==> src/rtl/serial_deserializer_pkg.sv <==
// Shared types for the serial deserializer: FSM state encoding and counter sizing.
package serial_deserializer_pkg;

  typedef enum logic [1:0] {
    IDLE  = 2'd0,
    SHIFT = 2'd1,
    PAR   = 2'd2
  } state_e;

  function automatic int cnt_width(input int width);
    return $clog2(width + 1);
  endfunction

endpackage

==> src/rtl/deser_out_reg.sv <==
// One-word valid/ready holding register for assembled words, with a sticky
// overflow flag raised when a completed word cannot be accepted.
module deser_out_reg #(
  parameter int WIDTH = 8
) (
  input  logic             clk,
  input  logic             rst_n,
  input  logic             load,
  input  logic [WIDTH-1:0] load_data,
  input  logic             load_perr,
  input  logic             out_ready,
  output logic [WIDTH-1:0] out_data,
  output logic             out_valid,
  output logic             out_perr,
  output logic             overflow
);

  logic [WIDTH-1:0] data_q, data_d;
  logic             valid_q, valid_d;
  logic             perr_q, perr_d;
  logic             ovf_q, ovf_d;
  logic             load_ok;

  // A pop in the same cycle frees the slot for the incoming word.
  assign load_ok = load && (!valid_q || out_ready);

  always_comb begin
    data_d  = data_q;
    valid_d = valid_q;
    perr_d  = perr_q;
    ovf_d   = ovf_q;
    if (load_ok) begin
      data_d  = load_data;
      perr_d  = load_perr;
      valid_d = 1'b1;
    end else if (valid_q && out_ready) begin
      valid_d = 1'b0;
    end
    if (load && !load_ok) begin
      ovf_d = 1'b1;
    end
  end

  always_ff @(posedge clk) begin
    if (!rst_n) begin
      data_q  <= '0;
      valid_q <= 1'b0;
      perr_q  <= 1'b0;
      ovf_q   <= 1'b0;
    end else begin
      data_q  <= data_d;
      valid_q <= valid_d;
      perr_q  <= perr_d;
      ovf_q   <= ovf_d;
    end
  end

  assign out_data  = data_q;
  assign out_valid = valid_q;
  assign out_perr  = perr_q;
  assign overflow  = ovf_q;

endmodule

==> src/rtl/serial_deserializer.sv <==
// Serial-in/parallel-out frame deserializer with valid/ready output.
// Optional even-parity bit per frame enabled by SERIAL_DESERIALIZER_PARITY_EN.
//
// state | meaning
// IDLE  | waiting for a frame_start bit
// SHIFT | collecting data bits, cnt = bits received so far
// PAR   | all data bits in, waiting for the parity bit
module serial_deserializer
  import serial_deserializer_pkg::*;
#(
  parameter int WIDTH     = 8,
  parameter bit MSB_FIRST = 1'b1
) (
  input  logic             clk,
  input  logic             rst_n,
  input  logic             bit_in,
  input  logic             bit_en,
  input  logic             frame_start,
  output logic [WIDTH-1:0] out_data,
  output logic             out_valid,
  input  logic             out_ready,
  output logic             out_perr,
  output logic             overflow
);

`ifdef SERIAL_DESERIALIZER_PARITY_EN
  localparam bit PAR_EN = 1'b1;
`else
  localparam bit PAR_EN = 1'b0;
`endif

  localparam int            CW       = cnt_width(WIDTH);
  localparam logic [CW-1:0] LAST_CNT = CW'(WIDTH - 1);
  localparam logic [CW-1:0] FULL_CNT = CW'(WIDTH);

  state_e           state_q, state_d;
  logic [CW-1:0]    cnt_q, cnt_d;
  logic [WIDTH-1:0] shift_q, shift_d;
  logic [WIDTH-1:0] start_vec, push_vec;
  logic             deliver;
  logic [WIDTH-1:0] word;
  logic             word_perr;

  // The first bit enters at the far end so that after WIDTH bits it sits at
  // the MSB (MSB_FIRST) or the LSB (!MSB_FIRST).
  always_comb begin
    if (MSB_FIRST) begin
      start_vec = {{(WIDTH-1){1'b0}}, bit_in};
      push_vec  = {shift_q[WIDTH-2:0], bit_in};
    end else begin
      start_vec = {bit_in, {(WIDTH-1){1'b0}}};
      push_vec  = {bit_in, shift_q[WIDTH-1:1]};
    end
  end

  always_ff @(posedge clk) begin
    if (!rst_n) begin
      state_q <= IDLE;
      cnt_q   <= '0;
      shift_q <= '0;
    end else begin
      state_q <= state_d;
      cnt_q   <= cnt_d;
      shift_q <= shift_d;
    end
  end

  always_comb begin
    state_d = state_q;
    cnt_d   = cnt_q;
    shift_d = shift_q;
    if (bit_en) begin
      if (frame_start) begin
        state_d = SHIFT;
        cnt_d   = CW'(1);
        shift_d = start_vec;
      end else begin
        case (state_q)
          SHIFT: begin
            shift_d = push_vec;
            if (cnt_q == LAST_CNT) begin
              if (PAR_EN) begin
                state_d = PAR;
                cnt_d   = FULL_CNT;
              end else begin
                state_d = IDLE;
                cnt_d   = '0;
              end
            end else begin
              cnt_d = cnt_q + CW'(1);
            end
          end
          PAR: begin
            state_d = IDLE;
            cnt_d   = '0;
          end
          default: ;
        endcase
      end
    end
  end

  always_comb begin
    deliver   = 1'b0;
    word      = push_vec;
    word_perr = 1'b0;
    if (bit_en && !frame_start) begin
      if (state_q == SHIFT && cnt_q == LAST_CNT && !PAR_EN) begin
        deliver = 1'b1;
      end
      if (state_q == PAR) begin
        deliver   = 1'b1;
        word      = shift_q;
        word_perr = PAR_EN & ((^shift_q) ^ bit_in);
      end
    end
  end

  deser_out_reg #(
    .WIDTH(WIDTH)
  ) u_out_reg (
    .clk      (clk),
    .rst_n    (rst_n),
    .load     (deliver),
    .load_data(word),
    .load_perr(word_perr),
    .out_ready(out_ready),
    .out_data (out_data),
    .out_valid(out_valid),
    .out_perr (out_perr),
    .overflow (overflow)
  );

endmodule

==> config.mk <==
export PLATFORM = ihp-sg13g2
export DESIGN_NAME = serial_deserializer
export DESIGN_NICKNAME = d
export VERILOG_FILES = /design/src/rtl/serial_deserializer_pkg.sv /design/src/rtl/deser_out_reg.sv /design/src/rtl/serial_deserializer.sv
export SDC_FILE = /design/constraint.sdc
export NUM_CORES = 1
export LEC_CHECK = 0
export ABC_AREA = 1
export BUFFER_PORTS_ARGS = -buffer_cell sg13g2_buf_2
export CAP_MARGIN = 10
export CORE_MARGIN = 20
export CORE_UTILIZATION = 40
export CTS_CLUSTER_DIAMETER = 80
export CTS_CLUSTER_SIZE = 6
export DETAILED_ROUTE_END_ITERATION = 6
export PLACE_DENSITY_LB_ADDON = 0.2
export SYNTH_ARGS = -nofsm -noshare
export SYNTH_HDL_FRONTEND = slang
export SYNTH_SLANG_ARGS = --single-unit
export TNS_END_PERCENT = 10
==> constraint.sdc <==
create_clock -name clk -period 2.6 [get_ports clk]
set_clock_uncertainty 0.2 [all_clocks]
set_input_delay 0.39 -clock clk [delete_from_list [all_inputs] [get_ports clk]]
set_output_delay 0.39 -clock clk [all_outputs]
set_load 0.1 [all_outputs]
==> results of run 1 <==
==> Yosys cell counts <==
| cell type | instances | area share (%) |
|---|---|---|
| xor2_1 | 1 | 0.73 |
| nand4_1 | 8 | 4.4 |
| tiehi | 1 | 0.37 |
| a21o_1 | 1 | 0.64 |
| tielo | 1 | 0.37 |
| a21oi_1 | 6 | 2.7 |
| dfrbpq_1 | 22 | 54 |
| nand2_1 | 5 | 1.8 |
| nand3_1 | 2 | 0.91 |
| o21ai_1 | 2 | 0.91 |
| buf_8 | 1 | 1.2 |
| nor2_1 | 9 | 3.3 |
| inv_4 | 1 | 0.55 |
| buf_4 | 1 | 0.73 |
| nand3b_1 | 1 | 0.64 |
| nor3_2 | 1 | 0.82 |
| nor2b_1 | 1 | 0.46 |
| nor2b_2 | 8 | 5.1 |
| nor3_1 | 1 | 0.46 |
| buf_1 | 2 | 0.73 |
| buf_2 | 1 | 0.46 |
| inv_1 | 20 | 5.5 |
| nand2b_1 | 1 | 0.46 |
| a22oi_1 | 6 | 3.3 |
| nand2_2 | 17 | 9.3 |
==> placed cells by master, fill, tap and decap left out <==
cell and count:
nand2_1 5, a22oi_1 6, buf_4 5, buf_2 15, nor2b_2 8, nand2b_1 1, a21o_1 1, nor2b_1 1
inv_4 1, tiehi 22, xor2_1 1, tielo 1, nor2_1 9, nand2_2 17, o21ai_1 2, nand4_1 8
nor3_1 1, buf_1 6, a21oi_1 6, nand3_1 2, dfrbpq_1 22, inv_1 22, nand3b_1 1, nor3_2 1
==> report_power, final <==
| group | switching (uW) | total, uW | internal, uW |
|---|---|---|---|
| combinational | 16.5 | 22.2 | 5.74 |
| sequential | 1.95 | 464 | 462 |
| clock | 75.6 | 149 | 73.2 |
| total | 94.0 | 635 | 541 |
==> metrics by stage <==
step                hold WS, ns  cell area, sq um
finish                  0.09889              2342
global route             0.1254              2342
CTS                      0.1047              2342
detailed placement      0.09016              2259
global placement        0.08646              2259
floorplan               0.06455              2141
==> state kept, by name, indices dropped and copies added (netlist names) <==
signal and cells:
u_out_reg.out_valid 1, cnt_q 4, u_out_reg.out_data 8, shift_q 7, state_q 1, u_out_reg.overflow 1
==> logic make-up after synthesis <==
kind of cell / Yosys count / synth area share (%)
and+or+nand+nor: 54 / 27.65
buffers and inverters: 26 / 9.125
DFF: 22 / 54.20
other: 2 / 0.7300
AOI/OAI and AO/OA: 15 / 7.562
xor gates and xnor gates: 1 / 0.7300
==> final cells by class <==
class / count / area, sq um
tie cells: 23 / 166.9
clock inverters: 2 / 10.89
flip-flops and latches: 22 / 1078
inverters: 21 / 119.8
multi-input cells: 70 / 714.9
fillers: 277 / 2161
repair buffers: 21 / 179.6
clock buffers: 5 / 72.58
==> worst max-delay path, cell delays in order <==
cell and delay, ns:
buf_2 0.06, nand2_2 0.08, nor2_1 0.21, nand3_1 0.20, buf_1 0.21, nand2_2 0.06, nand2_2 0.05, nor2b_2 0.05
==> routing by layer <==
layer	share of wire, %	vias up	track usage [%]
Metal4	0.30	0	0
Metal2	56	333	9.628
Metal5	0	-	0
Metal3	44	2	6.443
Metal1	-	465	-
==> worst max path at each step <==
stage,to,from,cells after the start
floorplan,u_out_reg.out_data[0],frame_start,6
global placement,u_out_reg.out_data[4],bit_en,8
detailed placement,u_out_reg.out_data[5],bit_en,8
CTS,u_out_reg.out_data[0],bit_en,8
global route,u_out_reg.out_data[1],bit_en,8
finish,u_out_reg.out_data[0],bit_en,8
==> impl_metrics.tcl, run 1 <==
set metrics [dict create \
    status "completed" \
    track_usage_pct 3.920 \
    hpwl_um 2371 \
    final_layout_size_suffix_gt1_share_pct 28.66 \
    reg2reg_depth 7 \
    vdd_drop_max_v 0.001026 \
    post-cts-setup-buffers 0 \
    hold_viol 0 \
    finalWorstSetupSlack_ns 1.157 \
    cts_buffers 5 \
    clkTransAtPathRegs_ns 0.04 \
    reg2reg_setup_slack_ns 1.21 \
    wl_metal4_um 9 \
    gp_congestion 0.4808 \
    synth_cell_type_count 25 \
    setup_tns_ns 0 \
    cts_root_buf "buf_4" \
    taps 0 \
    routed_wl_um 2959 \
    post_cts_resized 0 \
    crit_fanout 7 \
    leakagePower_uw 0.1424 \
    period_minus_slack_ns 1.443 \
    ant_nets 0 \
    arrival_ns 1.31 \
    fp.dieArea_sq_um 12210 \
    grt_setup_unrepaired "false" \
    powerDensity_nw_per_um2 271.0 \
    synth-seq-cells 22 \
    crit_type "primary input to flip-flop" \
    clk_latency_ns 0.19 \
    overflow 0 \
    rows 17 \
    reg2reg_to "u_out_reg.out_data[0]" \
    post-place-ws_ns 0.9757 \
    power.total_uw 634.7 \
    cap_violations 0 \
    io_buffers 15 \
    worst_ep_required_time_ns 2.47 \
    slew_viol_final 0 \
    syn2layout_area_growth_pct 17.79 \
    metal3WireLength_um 1302 \
    cts.hold.buffers_added 0 \
    start_util_pct 44.16 \
    routed_via_density 4.878 \
    io_pins 17 \
    yosysWarnings 1 \
    cts_tree "done" \
    cts.htree.levels 2 \
    hold_class "flip-flop to flip-flop" \
    syn_avg_cell_area_sq_um 16.57 \
    drv_fanout 0 \
    synthCells 120 \
    antenna_found_initial 0 \
    antenna_cells 0 \
    min_to "u_out_reg.overflow" \
    hp-start "u_out_reg.overflow" \
    fp.dieW_um 110.5 \
    dieHeight_um 110.5 \
    tightest_slew_ns 0.2381 \
    grt_max_degree 9 \
    hold_depth 2 \
    startpoint_type "primary input" \
    yosysSeqAreaShare_pct 54.20 \
    place_inst 157 \
    cts_buffer_depth 2 \
    coreArea_sq_um 4503 \
    firstDrtPassIters 4 \
    cts_sinks 22 \
    syn_area_sq_um 1989 \
    end_kind "flip-flop" \
    drc 0 \
    grt_pass1_vias 888 \
    fin_cells 164 \
    wirelength_metal2_um 1646 \
    reg2reg_from "cnt_q[0]" \
    wl_per_cell_um 18.04 \
    grt_pass1_wl_um 5119 \
    setup_violations 0 \
    via_count 800 \
    drt_iter0_drc 44 \
    timing.fmax_mhz 693.0 \
    nets 170 \
    timing.final.crit_share_pct 55.50 \
    relSlewSlack_pct 90.50 \
    utilization_pct 52.01 \
]
Note: power is estimated with default switching activity, not from simulation.
==> run 2: changes to the inputs <==
clock period = 1.2 ns   (was 2.6 ns; I/O delays follow)
==> run 2 against run 1 <==
Compared with the run above: die area is the same; worst setup slack worse by 1.1 ns; hold slack got worse by 0.057 ns; count of clock-buffer cells in the layout unchanged; register-to-register slack got worse by 1.1 ns; combinational power grew 140%; total power grew 120%; clock power rose by 110%; sequential cell count did not move; critical path type is now flip-flop to flip-flop; critical endpoint is now u_out_reg.out_data[6]; highest routed layer unchanged.
==> impl_metrics.tcl, run 2 (synthesis gave the netlist of run 1 again) <==
set metrics [dict create \
    postPlaceCellArea_sq_um 2301 \
    cts_buffer_depth 2 \
    track_usage_pct 3.769 \
    utilization_pct 54.03 \
    p_seq_share_pct 73.1 \
    hpwl_um 2296 \
    dieHeight_um 110.5 \
    clk_latency_ns 0.19 \
    num-fill-cells 266 \
    cap_violations 0 \
    via_count 826 \
    fp.dieArea_sq_um 12210 \
    p_int_uw 1177 \
    startpoint_type "flip-flop" \
    timing.final.crit_share_pct 91.78 \
    nets 177 \
    overflow 0 \
    antenna_found_initial 0 \
    clkTransAtPathRegs_ns 0.04 \
    cts.htree.levels 2 \
    setup_violations 0 \
    routed_via_density 4.830 \
    seq_area_sq_um 1080 \
    drv_fanout 0 \
    fin_area_sq_um 2433 \
    timing.fmax_mhz 908.0 \
    arrival_ns 0.98 \
    crit_type "flip-flop to flip-flop" \
    taps 0 \
    start_util_pct 44.16 \
    period_minus_slack_ns 1.101 \
    leakagePower_uw 0.1393 \
    hold_viol 0 \
    end_kind "flip-flop" \
    largest_register_ffs 8 \
    cts_tree "done" \
    grt_max_degree 9 \
    io_buffers 15 \
    antenna_cells 0 \
    routed_wl_um 2946 \
    combPwrFrac_pct 3.9 \
    coreArea_sq_um 4503 \
    p_sw_uw 200.0 \
    vdd_drop_max_v 0.005866 \
    hold_class "primary input to flip-flop" \
    syn2layout_area_growth_pct 22.35 \
    firstDrtPassIters 4 \
    cts_sinks 22 \
    powerDensity_nw_per_um2 565.8 \
    status "completed" \
    fp.dieW_um 110.5 \
    rows 17 \
    grt_pass1_vias 852 \
    layout.cells.most_common_list "22 x inv_1, 22 x tiehi, 21 x dfrbpq_1" \
    relSlewSlack_pct 91.15 \
    cts_buffers 5 \
    multi_input_area_sq_um 722.1 \
    final_layout_size_suffix_gt1_share_pct 31.58 \
    drc 0 \
    gp_congestion 0.4798 \
    tightest_slew_ns 0.2218 \
    slew_viol_final 0 \
    crit_fanout 8 \
    drt_iter0_drc 45 \
    wl_per_cell_um 17.23 \
    p_sw_share_pct 14.52 \
    grt_pass1_wl_um 4939 \
    io_pins 17 \
    ant_nets 0 \
    worst_ep_required_time_ns 1.08 \
    cts_root_buf "buf_4" \
    clockPowerShare_pct 23.0 \
]
## run 2: cell count changes in the layout (fill, tap and decap cells not counted), sizes merged
cell / before / now
buf: 26 / 31
dlygate4sd3: 0 / 2
## run 2: stage by stage
step | total power, uW | std cells | setup slack, ns | setup TNS, ns | hold slack, ns
floorplan | 1054 | 141 | 0.1056 | 0 | 0.06455
global placement | 1067 | 161 | 0.05330 | 0 | 0.08032
detailed placement | 1067 | 161 | 0.04902 | 0 | 0.08492
CTS | 1393 | 170 | 0.06115 | 0 | 0.03031
global route | 1434 | 171 | -0.001509 | -0.001509 | 0.02246
finish | 1377 | 171 | 0.09868 | 0 | 0.04190
## run 2: worst max-delay path, stage by stage, from the launching register on
cell	delay (ns)
dfrbpq_1	0.22
nand2_2	0.08
nor2_2	0.09
buf_2	0.13
buf_1	0.09
nand4_1	0.09
nor2b_2	0.10
## run 2: final cells by class
| type | count | share of cell area, % |
|---|---|---|
| Inverter | 21 | 4.922 |
| Multi-Input combinational cell | 70 | 29.68 |
| Clock buffer | 5 | 2.983 |
| Tie cell | 23 | 6.861 |
| Sequential cell | 22 | 44.37 |
| Clock inverter | 2 | 0.4474 |
| Timing Repair Buffer | 28 | 10.74 |
## run 2: path summary, 6_finish.rpt
kind,start,endpoint,slack [ns],cells past startpoint
worst min-delay path,bit_en,cnt_q[0],0.04,3
worst max-delay path,cnt_q[0],u_out_reg.out_data[6],0.1,6
worst min register to register,cnt_q[1],cnt_q[1],0.10,2
worst max register to register,cnt_q[0],u_out_reg.out_data[6],0.1,6
## run 2: metal layers
| metal | global-route usage, % | vias up | routed length (um) |
|---|---|---|---|
| Metal5 | 0 | - | 0 |
| Metal2 | 9.393 | 346 | 1628 |
| Metal4 | 0 | 0 | 35 |
| Metal1 | - | 474 | - |
| Metal3 | 6.090 | 6 | 1282 |
## run 2: power by group through the flow
stage	registers, uW	clock network (uW)	logic (uW)
6_report	1010	316	54.3
5_1_grt	1000	368	61.5
4_1_cts	1000	335	52.8
3_5_place_dp	1020	0	48.7
3_3_place_gp	1020	0	48.7
2_1_floorplan	1020	0	37.7
## run 2: what timing repair did
item / CTS / global route
hold buffers: 2 / 0
hold endpoints to repair: 4 / 0
setup buffers: 0 / 1
setup endpoints to repair: 0 / 9
gates resized for setup: 0 / 3
==> run 3: changes to the inputs <==
CORE_UTILIZATION = 33   (was 40)
==> run 3 against run 2 <==
Compared with the run above: largest power group unchanged; die area increased by 13%; via count is 0.12% lower; utilization down 10 points; total power grew 0.28%; count of clock-buffer cells in the layout unchanged; register-to-register slack is essentially flat; global-route usage is 0.31 points lower; hold slack gained 0.0093 ns; critical path type unchanged; wire length grew 5.0%.
==> impl_metrics.tcl, run 3 (synthesis gave the netlist of run 1 again) <==
set metrics [dict create \
    status "completed" \
    timing.fmax_mhz 900.8 \
    hp-start "out_ready" \
    coreArea_sq_um 5550 \
    cts_root_buf "buf_4" \
    period_minus_slack_ns 1.110 \
    final_layout_size_suffix_gt1_share_pct 32.16 \
    drv_fanout 0 \
    overflow 0 \
    cts_tree "done" \
    vdd_drop_max_v 0.003217 \
    powerDensity_nw_per_um2 567.0 \
    grt_setup_unrepaired "false" \
    track_usage_pct 3.462 \
    crit_type "flip-flop to flip-flop" \
    fp.dieArea_sq_um 13840 \
    hold_viol 0 \
    dieHeight_um 117.6 \
    arrival_ns 0.99 \
    rows 19 \
    largest_register_ffs 8 \
    setup_tns_ns 0 \
    reg2reg_setup_slack_ns 0.09 \
    layout.cells.most_common_list "22 x inv_1, 22 x tiehi, 21 x dfrbpq_1" \
    syn2layout_area_growth_pct 22.45 \
    reg2reg_to "u_out_reg.out_data[5]" \
    min_to "u_out_reg.out_valid" \
    utilization_pct 43.87 \
    antenna_found_initial 0 \
    crit_fanout 8 \
    path_buf_inv 2 \
    grt_pass1_wl_um 5205 \
    hold_depth 3 \
    clk_latency_ns 0.19 \
    startpoint_type "flip-flop" \
    metal3WireLength_um 1234 \
    clkTransAtPathRegs_ns 0.05 \
    multi_input_area_sq_um 722.1 \
    post-cts-setup-buffers 0 \
    slew_viol_final 0 \
    tightest_slew_ns 0.2476 \
    cpMaxStageDelayCell "dfrbpq_1" \
    end_kind "flip-flop" \
    cts_sinks 22 \
    ant_nets 0 \
    gp_congestion 0.4639 \
    path_cells "nand2_2 -> nor2_2 -> buf_2 -> buf_1 -> nand4_1 -> nor2b_2" \
    routed_via_density 4.825 \
    num-fill-cells 375 \
    wirelength_metal2_um 1860 \
    drt_iter0_drc 21 \
    via_count 825 \
    fp.dieW_um 117.6 \
    relSlewSlack_pct 90.13 \
    taps 0 \
    reg2reg_depth 6 \
    grt_pass1_vias 923 \
    hold_class "primary input to flip-flop" \
    nets 177 \
    wl_metal4_um 0 \
    hpwl_um 2431 \
    worst_ep_required_time_ns 1.08 \
    timing.final.crit_share_pct 92.51 \
    start_util_pct 35.83 \
    crit_family "simple AND/OR/NAND/NOR gates" \
    io_buffers 15 \
    routed_wl_um 3094 \
    seq_area_sq_um 1080 \
    drc 0 \
    worst_path_largest_cell_delay_ns 0.23 \
    cts_buffers 5 \
    wl_per_cell_um 18.09 \
    reg2reg_from "cnt_q[0]" \
    grt_max_degree 9 \
    leakagePower_uw 0.1995 \
    firstDrtPassIters 3 \
    antenna_cells 0 \
    cts_buffer_depth 2 \
    setup_violations 0 \
    cts.htree.levels 2 \
    cap_violations 0 \
    io_pins 17 \
]
-- run 3: cell count changes in the layout (fill, tap and decap cells not counted) --
cell | before | now
buf_2 | 18 | 19
buf_1 | 7 | 6
-- run 3: power by group --
| group | total (uW) | switching [uW] | internal, uW |
|---|---|---|---|
| clock | 319 | 160 | 158 |
| combinational | 55.7 | 37.7 | 18.0 |
| sequential | 1010 | 5.42 | 1000 |
| total | 1380 | 203 | 1180 |
-- run 3: per-stage QoR --
stage / hold WS, ns / instances / power, uW / cell area (sq um) / setup slack [ns]
after floorplan: 0.06455 / 141 / 1054 / 2143 / 0.1056
after global placement: 0.08251 / 162 / 1067 / 2310 / 0.05726
after detailed placement: 0.09125 / 162 / 1068 / 2310 / 0.03285
after CTS: 0.04774 / 171 / 1398 / 2426 / 0.03299
after global routing: 0.06376 / 171 / 1433 / 2435 / 0.002992
final: 0.05121 / 171 / 1381 / 2435 / 0.08987
-- run 3: per-layer routing --
metal | part of all wire, % | vias up | track usage [%]
Metal1 | - | 478 | -
Metal2 | 60 | 347 | 9.281
Metal3 | 40 | 0 | 5.103
Metal4 | 0 | 0 | 0
Metal5 | 0 | - | 0
-- run 3: area by class of cell --
cell class / count / area share, %
Tie cell: 23 / 6.855
Clock inverter: 2 / 0.4471
Clock buffer: 5 / 2.981
Timing Repair Buffer: 28 / 10.80
Sequential cell: 22 / 44.34
Multi-Input combinational cell: 70 / 29.66
Inverter: 21 / 4.918
-- run 3: worst max-delay path by stage --
stage                startpoint  slack [ns]  depth (start not counted)               endpoint
floorplan              cnt_q[2]        0.11                          7  u_out_reg.out_data[0]
finish                 cnt_q[0]        0.09                          6  u_out_reg.out_data[5]
global placement         bit_en        0.06                          7  u_out_reg.out_data[5]
detailed placement  frame_start        0.03                          5  u_out_reg.out_data[3]
CTS                    cnt_q[0]        0.03                          6  u_out_reg.out_data[5]
global route         state_q[0]       0.003                          5             shift_q[3]
-- run 3: timing repair --
item	4_1_cts	5_1_grt
hold endpoints to repair	2	0
hold buffers	2	0
resized for setup	0	3
setup endpoints to repair	0	5
-- run 3: worst min-delay path: cells and delay by family --
family	cells	cell delay [ns]
simple gates	1	0.09
compound gates	1	0.08
buf+inv	1	0.05
